File: src/rtl/sequenciador_decodificador_if.sv
// sequenciador_decodificador_if: character input, decoder drive and verdict handshake bundle
interface sequenciador_decodificador_if;
  logic [6:0] Car_in;
  logic       Car_last;
  logic       Car_valid;
  logic       Car_ready;
  logic [6:0] Dec_Entrada;
  logic       Dec_Controle;
  logic       Dec_Reset;
  logic [3:0] Dec_Saida;
  logic [3:0] Resultado;
  logic       Resultado_valid;
  logic       Resultado_ready;
  logic [7:0] Cont_aceitas;
  modport master (
    output Car_in, Car_last, Car_valid, Dec_Saida, Resultado_ready,
    input  Car_ready, Dec_Entrada, Dec_Controle, Dec_Reset, Resultado, Resultado_valid, Cont_aceitas
  );
  modport slave (
    input  Car_in, Car_last, Car_valid, Dec_Saida, Resultado_ready,
    output Car_ready, Dec_Entrada, Dec_Controle, Dec_Reset, Resultado, Resultado_valid, Cont_aceitas
  );
endinterface

File: src/rtl/sequenciador_decodificador.sv
// sequenciador_decodificador: buffers characters and sequences them through one decoder, one verdict per word
module sequenciador_decodificador #(
  parameter int PROF = 8,
  parameter int LAT = 1,
  parameter int RST_CYC = 2,
  parameter logic [3:0] COD_S1 = 4'd6,
  parameter logic [3:0] COD_S2 = 4'd7,
  parameter logic [3:0] COD_INV = 4'd15
) (
  input logic clk,
  input logic Reset_n,
  sequenciador_decodificador_if.slave bus
);
  localparam int AW = $clog2(PROF);
  typedef enum logic [2:0] {RST_DEC, IDLE, FEED, WAIT, CHECK, IDLE_MID, FLUSH, REPORT} estado_t;
  estado_t estado, prox;
  logic [7:0] mem [PROF];
  logic [AW-1:0] wr_ptr, rd_ptr;
  logic [AW:0] cnt, cnt_n;
  logic [7:0] tmr, cont_r, head;
  logic [6:0] car_r;
  logic [3:0] res_r, veredito;
  logic last_r, vazio, push, pop;
  assign head = mem[rd_ptr];
  assign vazio = cnt == '0;
  assign push = bus.Car_valid && bus.Car_ready;
  assign pop = estado == FEED || (estado == FLUSH && !vazio);
  assign cnt_n = cnt + (AW+1)'(push) - (AW+1)'(pop);
  assign veredito = bus.Dec_Saida == COD_S1 ? 4'd1 :
                    bus.Dec_Saida == COD_S2 ? 4'd2 :
                    bus.Dec_Saida == COD_INV ? 4'd3 :
                    last_r ? 4'd4 : 4'd0;
  assign bus.Resultado = res_r;
  assign bus.Cont_aceitas = cont_r;
  // next state and decoder/verdict strobes decoded from the current state
  always_comb begin
    prox = estado;
    bus.Dec_Controle = estado == FEED;
    bus.Dec_Reset = estado == RST_DEC;
    bus.Dec_Entrada = estado == FEED ? head[6:0] : car_r;
    bus.Resultado_valid = estado == REPORT;
    case (estado)
      RST_DEC: prox = tmr == 8'(RST_CYC - 1) ? IDLE : RST_DEC;
      IDLE, IDLE_MID: prox = vazio ? estado : FEED;
      FEED: prox = WAIT;
      WAIT: prox = tmr == 8'(LAT - 1) ? CHECK : WAIT;
      CHECK: prox = veredito != 4'd0 ? (last_r ? REPORT : FLUSH) : (vazio ? IDLE_MID : FEED);
      FLUSH: prox = !vazio && head[7] ? REPORT : FLUSH;
      REPORT: prox = bus.Resultado_ready ? RST_DEC : REPORT;
      default: prox = RST_DEC;
    endcase
  end
  // state register; tmr counts cycles spent in the current state
  always_ff @(posedge clk or negedge Reset_n) begin
    if (!Reset_n) begin
      estado <= RST_DEC;
      tmr <= '0;
    end else begin
      estado <= prox;
      tmr <= estado != prox ? 8'd0 : tmr + 8'd1;
    end
  end
  // fifo pointers, occupancy and registered not-full flag
  always_ff @(posedge clk or negedge Reset_n) begin
    if (!Reset_n) begin
      wr_ptr <= '0;
      rd_ptr <= '0;
      cnt <= '0;
      bus.Car_ready <= 1'b0;
    end else begin
      wr_ptr <= wr_ptr + AW'(push);
      rd_ptr <= rd_ptr + AW'(pop);
      cnt <= cnt_n;
      bus.Car_ready <= cnt_n != (AW+1)'(PROF);
    end
  end
  // fifo storage: {last, char} per entry
  always_ff @(posedge clk) begin
    if (push) mem[wr_ptr] <= {bus.Car_last, bus.Car_in};
  end
  // held character, word-end flag, verdict and accepted-word counter
  always_ff @(posedge clk or negedge Reset_n) begin
    if (!Reset_n) begin
      car_r <= '0;
      last_r <= 1'b0;
      res_r <= '0;
      cont_r <= '0;
    end else begin
      if (estado == RST_DEC) car_r <= '0;
      if (estado == FEED) begin
        car_r <= head[6:0];
        last_r <= head[7];
      end
      if (estado == CHECK && veredito != 4'd0) res_r <= veredito;
      if (estado == REPORT && bus.Resultado_ready && (res_r == 4'd1 || res_r == 4'd2)) cont_r <= cont_r + 8'd1;
    end
  end
endmodule
File: src/flat_wrapper.sv
// flat-port wrapper written by rule: the top's interface ports become plain ports
module sequenciador_decodificador_flat 
#(
  parameter int PROF = 8,
  parameter int LAT = 1,
  parameter int RST_CYC = 2,
  parameter logic [3:0] COD_S1 = 4'd6,
  parameter logic [3:0] COD_S2 = 4'd7,
  parameter logic [3:0] COD_INV = 4'd15
)
  (clk, Reset_n, bus_Car_in, bus_Car_last, bus_Car_valid, bus_Dec_Saida, bus_Resultado_ready, bus_Car_ready, bus_Dec_Entrada, bus_Dec_Controle, bus_Dec_Reset, bus_Resultado, bus_Resultado_valid, bus_Cont_aceitas);
  sequenciador_decodificador_if bus_i ();
  input logic clk;
  input logic Reset_n;
  input wire logic [$bits(bus_i.Car_in)-1:0] bus_Car_in;
  input wire logic [$bits(bus_i.Car_last)-1:0] bus_Car_last;
  input wire logic [$bits(bus_i.Car_valid)-1:0] bus_Car_valid;
  input wire logic [$bits(bus_i.Dec_Saida)-1:0] bus_Dec_Saida;
  input wire logic [$bits(bus_i.Resultado_ready)-1:0] bus_Resultado_ready;
  output wire logic [$bits(bus_i.Car_ready)-1:0] bus_Car_ready;
  output wire logic [$bits(bus_i.Dec_Entrada)-1:0] bus_Dec_Entrada;
  output wire logic [$bits(bus_i.Dec_Controle)-1:0] bus_Dec_Controle;
  output wire logic [$bits(bus_i.Dec_Reset)-1:0] bus_Dec_Reset;
  output wire logic [$bits(bus_i.Resultado)-1:0] bus_Resultado;
  output wire logic [$bits(bus_i.Resultado_valid)-1:0] bus_Resultado_valid;
  output wire logic [$bits(bus_i.Cont_aceitas)-1:0] bus_Cont_aceitas;
  assign bus_i.Car_in = bus_Car_in;
  assign bus_i.Car_last = bus_Car_last;
  assign bus_i.Car_valid = bus_Car_valid;
  assign bus_i.Dec_Saida = bus_Dec_Saida;
  assign bus_i.Resultado_ready = bus_Resultado_ready;
  assign bus_Car_ready = bus_i.Car_ready;
  assign bus_Dec_Entrada = bus_i.Dec_Entrada;
  assign bus_Dec_Controle = bus_i.Dec_Controle;
  assign bus_Dec_Reset = bus_i.Dec_Reset;
  assign bus_Resultado = bus_i.Resultado;
  assign bus_Resultado_valid = bus_i.Resultado_valid;
  assign bus_Cont_aceitas = bus_i.Cont_aceitas;
  sequenciador_decodificador #(.PROF(PROF), .LAT(LAT), .RST_CYC(RST_CYC), .COD_S1(COD_S1), .COD_S2(COD_S2), .COD_INV(COD_INV)) u_core (.clk(clk), .Reset_n(Reset_n), .bus(bus_i));
endmodule
File: config.mk
export PLATFORM = ihp-sg13g2
export DESIGN_NAME = sequenciador_decodificador_flat
export DESIGN_NICKNAME = d
export VERILOG_FILES = /design/src/rtl/sequenciador_decodificador_if.sv /design/src/rtl/sequenciador_decodificador.sv /design/src/flat_wrapper.sv
export SDC_FILE = /design/constraint.sdc
export NUM_CORES = 1
export LEC_CHECK = 0
export ABC_AREA = 1
export BUFFER_PORTS_ARGS = -buffer_cell sg13g2_buf_2
export CAP_MARGIN = 30
export CORE_UTILIZATION = 58
export CTS_BUF_LIST = sg13g2_buf_8 sg13g2_buf_16
export DETAILED_ROUTE_END_ITERATION = 8
export PLACE_DENSITY_LB_ADDON = 0.05
export REMOVE_ABC_BUFFERS = 1
export SLEW_MARGIN = 20
export SYNTH_ARGS = -nofsm -noshare
export SYNTH_HDL_FRONTEND = slang
export SYNTH_SLANG_ARGS = --single-unit
File: constraint.sdc
create_clock -name clk -period 1.5 [get_ports clk]
set_clock_uncertainty 0.05 [all_clocks]
set_input_delay 0.075 -clock clk [delete_from_list [all_inputs] [get_ports clk]]
set_output_delay 0.075 -clock clk [all_outputs]
set_load 0.02 [all_outputs]
**Word-level counts from Yosys, hierarchy flattened**

Memory sizes are Yosys's and may differ from the RTL's.
Index checks and enable logic that the tools add are counted.
W data, S select, Z words.

- Register bits after elaboration: 42
- RAM bits: 64
- Output and inout bits: 23
- Memories kept: 1

Memory list:

| name | words | width | read ports | clocked after Yosys merged registers in | write ports | line | RTL |
|---|---|---|---|---|---|---|---|
| u_core.mem | 8 | 8 | 1 | 0 | 1 | sequenciador_decodificador.sv:17 | `logic [7:0] mem [PROF];` |

- Add/subtract/negate cells: 6
- Equal/unequal tests: 15
- Muxes and demuxes: 19
- Reductions and logical operators: 15

Operator list:

| operator | count |
|---|---|
| $mux W7 | 3 |
| $pmux W3 S7 | 1 |
| $mux W3 | 6 |
| $add A8 B1 Y8 const B | 2 |
| $eq A3 B3 Y1 const B | 4 |
| $mux W4 | 3 |
| $eq A4 B3 Y1 const B | 2 |
| $eq A8 B1 Y1 const B | 1 |
| $logic_not A8 Y1 | 1 |
| $mux W8 | 1 |
| $add A3 B1 Y3 | 2 |
| $eq A3 B2 Y1 const B | 2 |
| $logic_and A1 B1 Y1 | 6 |
| $mux W1 | 5 |
| $add A4 B1 Y4 | 1 |
| $eq A4 B1 Y1 const B | 1 |
| $eq A4 B2 Y1 const B | 1 |
| $eq A4 B4 Y1 const B | 1 |
| $logic_not A4 Y1 | 1 |
| $ne A4 B4 Y1 const B | 1 |
| $reduce_bool A4 Y1 | 1 |
| $sub A4 B1 Y4 | 1 |
| $eq A3 B1 Y1 const B | 1 |
| $logic_not A3 Y1 | 1 |
| 5 further kinds | 6 |

**Depth between registers and ports, before layout**

Gate-level depths: netlist (run 1).

- Depth in word-level cells: 9
- Depth in mapped cells: 13
- Mapped depth without buffers: 13

**Least setup slack after synthesis (run 1)**

Ideal clock, no wire load.

- Path type: register to register
- Start: register u_core.estado[1]
- End: register u_core.cont_r[5] (netlist: u_core.bus.Cont_aceitas[5])
- Library setup time: 0.125 ns
- Arrival: 1.168 ns
- Slack: 0.157 ns
- Stages on the path, launching flop included: 11
- Clock period less this slack: 1.343 ns
- Cell sequence: dfrbpq_1 inv_8 nor3_2 nand4_1 inv_2 nand2_2 nor2b_2 nand2_2 nor2b_2 nand2_2 xnor2_1

- Longest elaborated chain between the ends: 3

Ends and longest elaborated chain:

| element | line | RTL |
|---|---|---|
| from (decl) | sequenciador_decodificador.sv:16 | `estado_t estado, prox;` |
| from (signal assigned) | sequenciador_decodificador.sv:59 | `estado <= prox;` |
| $eq A3 B3 Y1 | - |  |
| via bus_Resultado_valid | flat_wrapper.sv:25 | `output wire logic [$bits(bus_i.Resultado_valid)-1:0] bus_Resultado_valid;` |
| $logic_and A1 B1 Y1 (2 in a row) | sequenciador_decodificador.sv:95 | `if (estado == REPORT && bus.Resultado_ready && (res_r == 4'd1 \|\| res_r == 4'd2)) cont_r <= cont_r + 8'd1;` |
| to (signal assigned) | sequenciador_decodificador.sv:95 |  |
| to (decl) | sequenciador_decodificador.sv:20 | `logic [7:0] tmr, cont_r, head;` |

The timed path passes the listed nets, and every way through them passes these cells.
A chain may end at the register's enable or synchronous reset.

**Worst setup path in the final report (run 1)**

- Start: register u_core.rd_ptr[2]
- End: output bus_Dec_Entrada[6]

- Longest elaborated chain between the ends: 2

Ends and longest elaborated chain:

| element | line | RTL |
|---|---|---|
| from (decl) | sequenciador_decodificador.sv:18 | `logic [AW-1:0] wr_ptr, rd_ptr;` |
| from (signal assigned) | sequenciador_decodificador.sv:72 | `rd_ptr <= rd_ptr + AW'(pop);` |
| $mem_v2 Z8 W8 | - |  |
| $mux W7 | sequenciador_decodificador.sv:40 | `bus.Dec_Entrada = estado == FEED ? head[6:0] : car_r;` |
| to (decl) | flat_wrapper.sv:21 | `output wire logic [$bits(bus_i.Dec_Entrada)-1:0] bus_Dec_Entrada;` |

Every way passes these cells.

==> out/metrics.cfg, run 1 <==
[floorplan]
tap-cell-count = 0
core_um2 = 15800
fp.dieH_um = 162
start_util_pct = 59.2
row_count = 33
io_pins = 39
die-area_um2 = 26300
die_x_um = 162

[critical_path]
slowest_delay_ps = 220
start_kind = flop
worstPathMaxFanout = 6
required_ps = 1370
crit_arrival_ps = 1280
crit_path_frequent_cell = nand3_1
reg2reg_from = u_core.rd_ptr[2]
cpMaxStageDelayCell = dfrbpq_2
worstSetupPathType = flop to primary output
startpoint = u_core.rd_ptr[2]
endpoint_kind = primary output
crit_chain = inv_4 -> buf_8 -> buf_1 -> nand2b_1 -> nand3_1 -> nand3_1 -> nand3_1 -> buf_4 -> o21ai_1 -> buf_2

[sta]
min_period_over_period_pct = 93.4
drv_fanout = 1
finalSetupViolCount = 0
slew_headroom_pct = 87.2
min_period_ps = 1400
timing.fmax_mhz = 714
slew_viol_final = 0
rsz0062_at_grt = true
hold_viol = 0
setup_slack_ps = 99.6
worstMarginPinSlew_ps = 322

[layout]
area_delta_synth_final_pct = 22.1
layout_common_cells = dfrbpq_1, nand2_1, o21ai_1, nand3_1, tiehi
seqCellArea_um2 = 5150
multiInputGateArea_um2 = 3760
finalNonFillerCells = 753
final_common_cell = dfrbpq_1
nets = 764
drive_gt1_share_pct = 15.1
antenna_cells = 0
stdcell_area_um2 = 11400
fill_cells = 714

[place]
portBuffers = 37
gp_congestion = 0.459
pre_cts_slack_ps = 90.1
place_inst = 704
place_area_um2 = 10300
dp_hpwl_um = 12700

[yosys]
yosysTopAreaCell = dfrbpq_1
synth_cell_type_count = 32
synth.area.top_cells = dfrbpq_1, o21ai_1, nand2_1, nand3_1, nand2b_1
syn_area_per_cell_um2 = 16.1
synth_area_um2 = 9360
seq_area_frac_synth_pct = 54.9
yosysWarnings = 1
synthCells = 583
synth_top_area_share_pct = 54.9
synth-seq-cells = 105

[flow_run]
cap_viol_max_count = 0

[outcome]
run_status = finished, violations left
violations = fanout limit

[detailed_routing]
first_pass_iters = 4
initialDrtViolationCount = 245
metal2Wirelength_um = 9180
ant_nets = 0
drc = 0
routed-wl-metal4_um = 789
metal3_length_um = 7190
top_layer = Metal5
drt_wl_total_um = 17200
routedWlPerCell_um = 22.8
vias = 4341
viasPerCell = 5.76

[clock_tree]
cts_buffer_depth = 2
clockRootBuffer = buf_8
clk_latency_ps = 290
path_clk_slew_ps = 30
htree_levels = 4
cts_made_buffers = 17
cts_tree = done
clkSinkCount = 105

[grt]
antenna_found_initial = 0
grt_max_degree = 17
grt_pass1_vias = 4450
grt-ovfl-total = 0
grt_pass1_wl_um = 27600
grt_util_all_layers_pct = 9.09

[power_and_ir_drop]
ir_drop_uv = 26200
power_density_nw_per_um2 = 1030
static-leakage-power_nw = 354

[min_path]
hp-class = input pin to flop
min_from = bus_Car_in[4]

[worst max-delay path: cells and delay by family (launching register included)]
kind | cells | cell delay (ps)
buffers and inverters | 5 | 440
AND/OR/NAND/NOR | 4 | 270
flip-flops | 1 | 220
AO/OA/AOI/OAI | 1 | 50
[cells in the mapped netlist (all sizes together)]
cell / count
nor3: 14
inv: 41
tielo: 1
and3: 2
nand4: 3
o21ai: 84
and2: 1
nor2b: 6
dfrbpq: 105
tiehi: 1
nand2: 117
nand3: 65
buf: 22
a21oi: 7
nand2b: 64
nor4: 1
nor2: 24
nand3b: 1
xnor2: 18
xor2: 6
[state kept, by name, indices dropped and copies added (netlist names)]
signal                   count
u_core.tmr                   8
u_core.bus.Resultado         3
u_core.mem                  64
u_core.wr_ptr                3
u_core.estado                3
u_core.bus.Cont_aceitas      8
u_core.rd_ptr                3
u_core.bus.Car_ready         1
u_core.last_r                1
u_core.cnt                   4
u_core.car_r                 7
[kinds of logic (layout without fill, tap and decap cells)]
family | Yosys count | count (layout) | synth area share (%)
AOI/OAI and AO/OA | 91 | 91 | 8.87
xor gates and xnor gates | 24 | 24 | 3.72
buffers and inverters | 63 | 170 | 4.77
DFF | 105 | 105 | 54.9
other | 2 | 65 | 0.155
and+or+nand+nor | 298 | 298 | 27.6
[stage by stage]
step	util [%]	hold WS, ps	power [W]	setup TNS [ps]
after floorplan	-	122	0.00801	-147
after global placement	65.0	217	0.00896	0
after detailed placement	65.0	224	0.00910	0
after CTS	71.0	35.0	0.0116	0
after global routing	72.3	39.1	0.0125	-40.7
final	72.3	53.5	0.0118	0
[repair_timing]
item,CTS,global route
hold buffers,7,0
setup buffers,2,16
hold endpoints to repair,8,0
setup endpoints to repair,7,12
pin swaps,3,9
resized for setup,7,24
[per-layer routing]
metal / GRT usage [%] / vias up
Metal1: - / 2256
Metal2: 23.4 / 1969
Metal3: 13.6 / 114
Metal4: 0.518 / 2
Metal5: 0 / -
[report_power, final]
group          switching (W)  total (W)  internal (W)
Clock               0.000808    0.00242       0.00161
Combinational        0.00211    0.00365       0.00154
Sequential          0.000436    0.00575       0.00532
Total                0.00335     0.0118       0.00847
[final timing paths]
| kind | end | slack, ps | cells past startpoint |
|---|---|---|---|
| worst max-delay path | bus_Dec_Entrada[6] | 100 | 10 |
| worst min-delay path | u_core.mem[3][4] | 50 | 3 |
| worst max register to register | u_core.tmr[2] | 150 | 11 |
| worst min register to register | u_core.mem[3][1] | 240 | 2 |
| max in group asynchronous | u_core.car_r[2] | 630 | 4 |
| min in group asynchronous | u_core.tmr[7] | 330 | 2 |
[layout make-up]
cell class	count	area share, %
multi-input combinational	413	32.9
tie	65	4.13
clock buffer	17	6.56
inverter	41	2.32
clock inverter	7	0.333
timing repair buffer	105	8.67
sequential	105	45.1
Power figures use the tool's default switching activity.
==> run 2, diff against run 1 <==
--- a/config.mk
+++ b/config.mk
@@ -13,6 +13,7 @@
 export DETAILED_ROUTE_END_ITERATION = 8
 export PLACE_DENSITY_LB_ADDON = 0.05
 export REMOVE_ABC_BUFFERS = 1
+export SETUP_SLACK_MARGIN = 0.4
 export SLEW_MARGIN = 20
 export SYNTH_ARGS = -nofsm -noshare
 export SYNTH_HDL_FRONTEND = slang
==> run 2 against run 1 <==
Net effect: the flow still finishes with violations (fanout limit); maximum frequency down 6.0%; largest power group unchanged; global-route usage grew 0.78 points; critical path type is now flop to flop; power increased by 11%; largest cell class unchanged; highest routed layer is now Metal4; cell area grew 12%.
==> out/metrics.cfg, run 2 (synthesized netlist as in run 1, its figures left out) <==
[layout]
antenna_cells = 0
layout_common_cells = dfrbpq_1, buf_1, o21ai_1, nand2_1, nand3_1
regMostFlops = u_core.mem
utilization_pct = 80.7
stdcell_area_um2 = 12800
nets = 852
area_delta_synth_final_pct = 36.3
final_common_cell = dfrbpq_1
drive_gt1_share_pct = 24.3
largest_register_ffs = 64

[critical_path]
worstSetupPathType = flop to flop
crit_path_frequent_cell = nand2_2
required_ps = 1610
crit_arrival_ps = 1600
path_buf_inv = 5
startpoint = u_core.rd_ptr[2]
cpMaxStageDelayCell = dfrbpq_2
endpoint_kind = flop
reg2reg_from = u_core.rd_ptr[2]
path_delay_family = simple AND/OR/NAND/NOR gates
start_kind = flop
worstPathMaxFanout = 8
crit_chain = inv_4 -> buf_1 -> buf_1 -> buf_2 -> nand2b_1 -> nand3_1 -> nand3_1 -> nand3b_1 -> nand2_2 -> nand2_2 -> nand2_2 -> buf_8 -> nor3_2
slowest_delay_ps = 210

[place]
place_area_um2 = 10300
dp_hpwl_um = 12700
gp_congestion = 0.459
portBuffers = 37
pre_cts_slack_ps = 90.1

[floorplan]
start_util_pct = 59.2
fp.dieH_um = 162
die-area_um2 = 26300
core_um2 = 15800
row_count = 33
die_x_um = 162
tap-cell-count = 0
io_pins = 39

[power_and_ir_drop]
static-leakage-power_nw = 303
combPwrFrac_pct = 37.5
power_density_nw_per_um2 = 1030
p_sw_w = 0.00389
ir_drop_uv = 46700
power_frac_seq_pct = 44.0
clkPwrFrac_pct = 18.5
swShare_pct = 29.6
power.internal_w = 0.00926

[clock_tree]
cts_buffer_depth = 2
clkSinkCount = 105
cts_made_buffers = 17
path_clk_slew_ps = 30
cts_tree = done
clockRootBuffer = buf_8
clk_latency_ps = 300
htree_levels = 4

[sta]
rsz0062_at_grt = true
worstMarginPinSlew_ps = 256
setup_slack_ps = 9.53
finalSetupViolCount = 0
timing.fmax_mhz = 671
min_period_ps = 1490
slew_headroom_pct = 89.8
slew_viol_final = 0
drv_fanout = 1
min_period_over_period_pct = 99.4
hold_viol = 0
fin_tns_setup_ps = 0

[grt]
grt_pass1_vias = 4724
grt_max_degree = 17
grt_pass1_wl_um = 30000
grt_util_all_layers_pct = 9.87
antenna_found_initial = 0
grt-ovfl-total = 0

[min_path]
min_from = bus_Car_in[5]
hp-class = input pin to flop

[outcome]
violations = fanout limit
run_status = finished, violations left

[detailed_routing]
vias = 4869
drc = 0
initialDrtViolationCount = 309
ant_nets = 0
viasPerCell = 5.79
routedWlPerCell_um = 24.0
drt_wl_total_um = 20200
first_pass_iters = 4

[flow_run]
cap_viol_max_count = 0

==> run 2: cell count changes in the layout (fill, tap and decap cells not counted), moves of 8 or more <==
cell / before / now
nand2_2: 19 / 42
nor3_2: 3 / 13
nor2_2: 3 / 13
nand2_1: 98 / 75
buf_2: 48 / 56
buf_8: 4 / 24
nor3_1: 11 / 1
buf_4: 4 / 12
nor2_1: 21 / 11
buf_1: 43 / 94
==> run 2: path summary, 6_finish.rpt <==
path	end	slack, ps	cells past startpoint
setup reg to reg	u_core.tmr[2]	10	13
hold / removal	u_core.mem[7][5]	50	3
hold reg to reg	u_core.mem[7][6]	240	2
max in group asynchronous	u_core.car_r[4]	610	4
min in group asynchronous	u_core.tmr[7]	330	2
setup / recovery	u_core.tmr[2]	10	13
==> run 2: layout make-up <==
type	instances	area (um^2)
clock inverter	7	38.1
timing repair buffer	193	2100
multi-input combinational	413	3970
tie	65	472
sequential	105	5160
fill	588	3050
inverter	41	278
clock buffer	17	749
==> run 2: layer usage <==
metal | wire length [um] | vias up | track usage (%)
Metal5 | 0 | - | 0
Metal1 | - | 2439 | -
Metal3 | 7880 | 181 | 14.2
Metal2 | 11100 | 2249 | 26.3
Metal4 | 1160 | 0 | 0.500
==> run 2: power groups by stage <==
| stage | Sequential [W] | Combinational (W) | Clock, W |
|---|---|---|---|
| 6_report | 0.00578 | 0.00493 | 0.00244 |
| 5_1_grt | 0.00586 | 0.00536 | 0.00256 |
| 4_1_cts | 0.00575 | 0.00424 | 0.00245 |
| 3_5_place_dp | 0.00576 | 0.00334 | 0 |
| 3_3_place_gp | 0.00574 | 0.00322 | 0 |
| 2_1_floorplan | 0.00571 | 0.00229 | 0 |
==> run 2: per-stage QoR <==
| step | power (W) | hold WS, ps | std cells |
|---|---|---|---|
| 6_report | 0.0131 | 47.9 | 841 |
| 5_1_grt | 0.0138 | 34.4 | 841 |
| 4_1_cts | 0.0124 | 14.0 | 791 |
| 3_5_place_dp | 0.00910 | 224 | 704 |
| 3_3_place_gp | 0.00896 | 217 | 704 |
| 2_1_floorplan | 0.00801 | 122 | 624 |
==> run 2: worst reg2reg max path: cells and delay by family, from the launching register on <==
kind,cells,stage delay (ps)
buf+inv,5,400
flops,1,210
simple gates,8,690
==> run 2: timing repair <==
item | in CTS | in global routing
gates resized for setup | 69 | 78
setup endpoints to repair | 73 | 97
hold buffers | 6 | 0
gates cloned | 0 | 0
setup buffers | 57 | 50
pin swaps | 29 | 35
endpoints found under the hold margin | 7 | 0
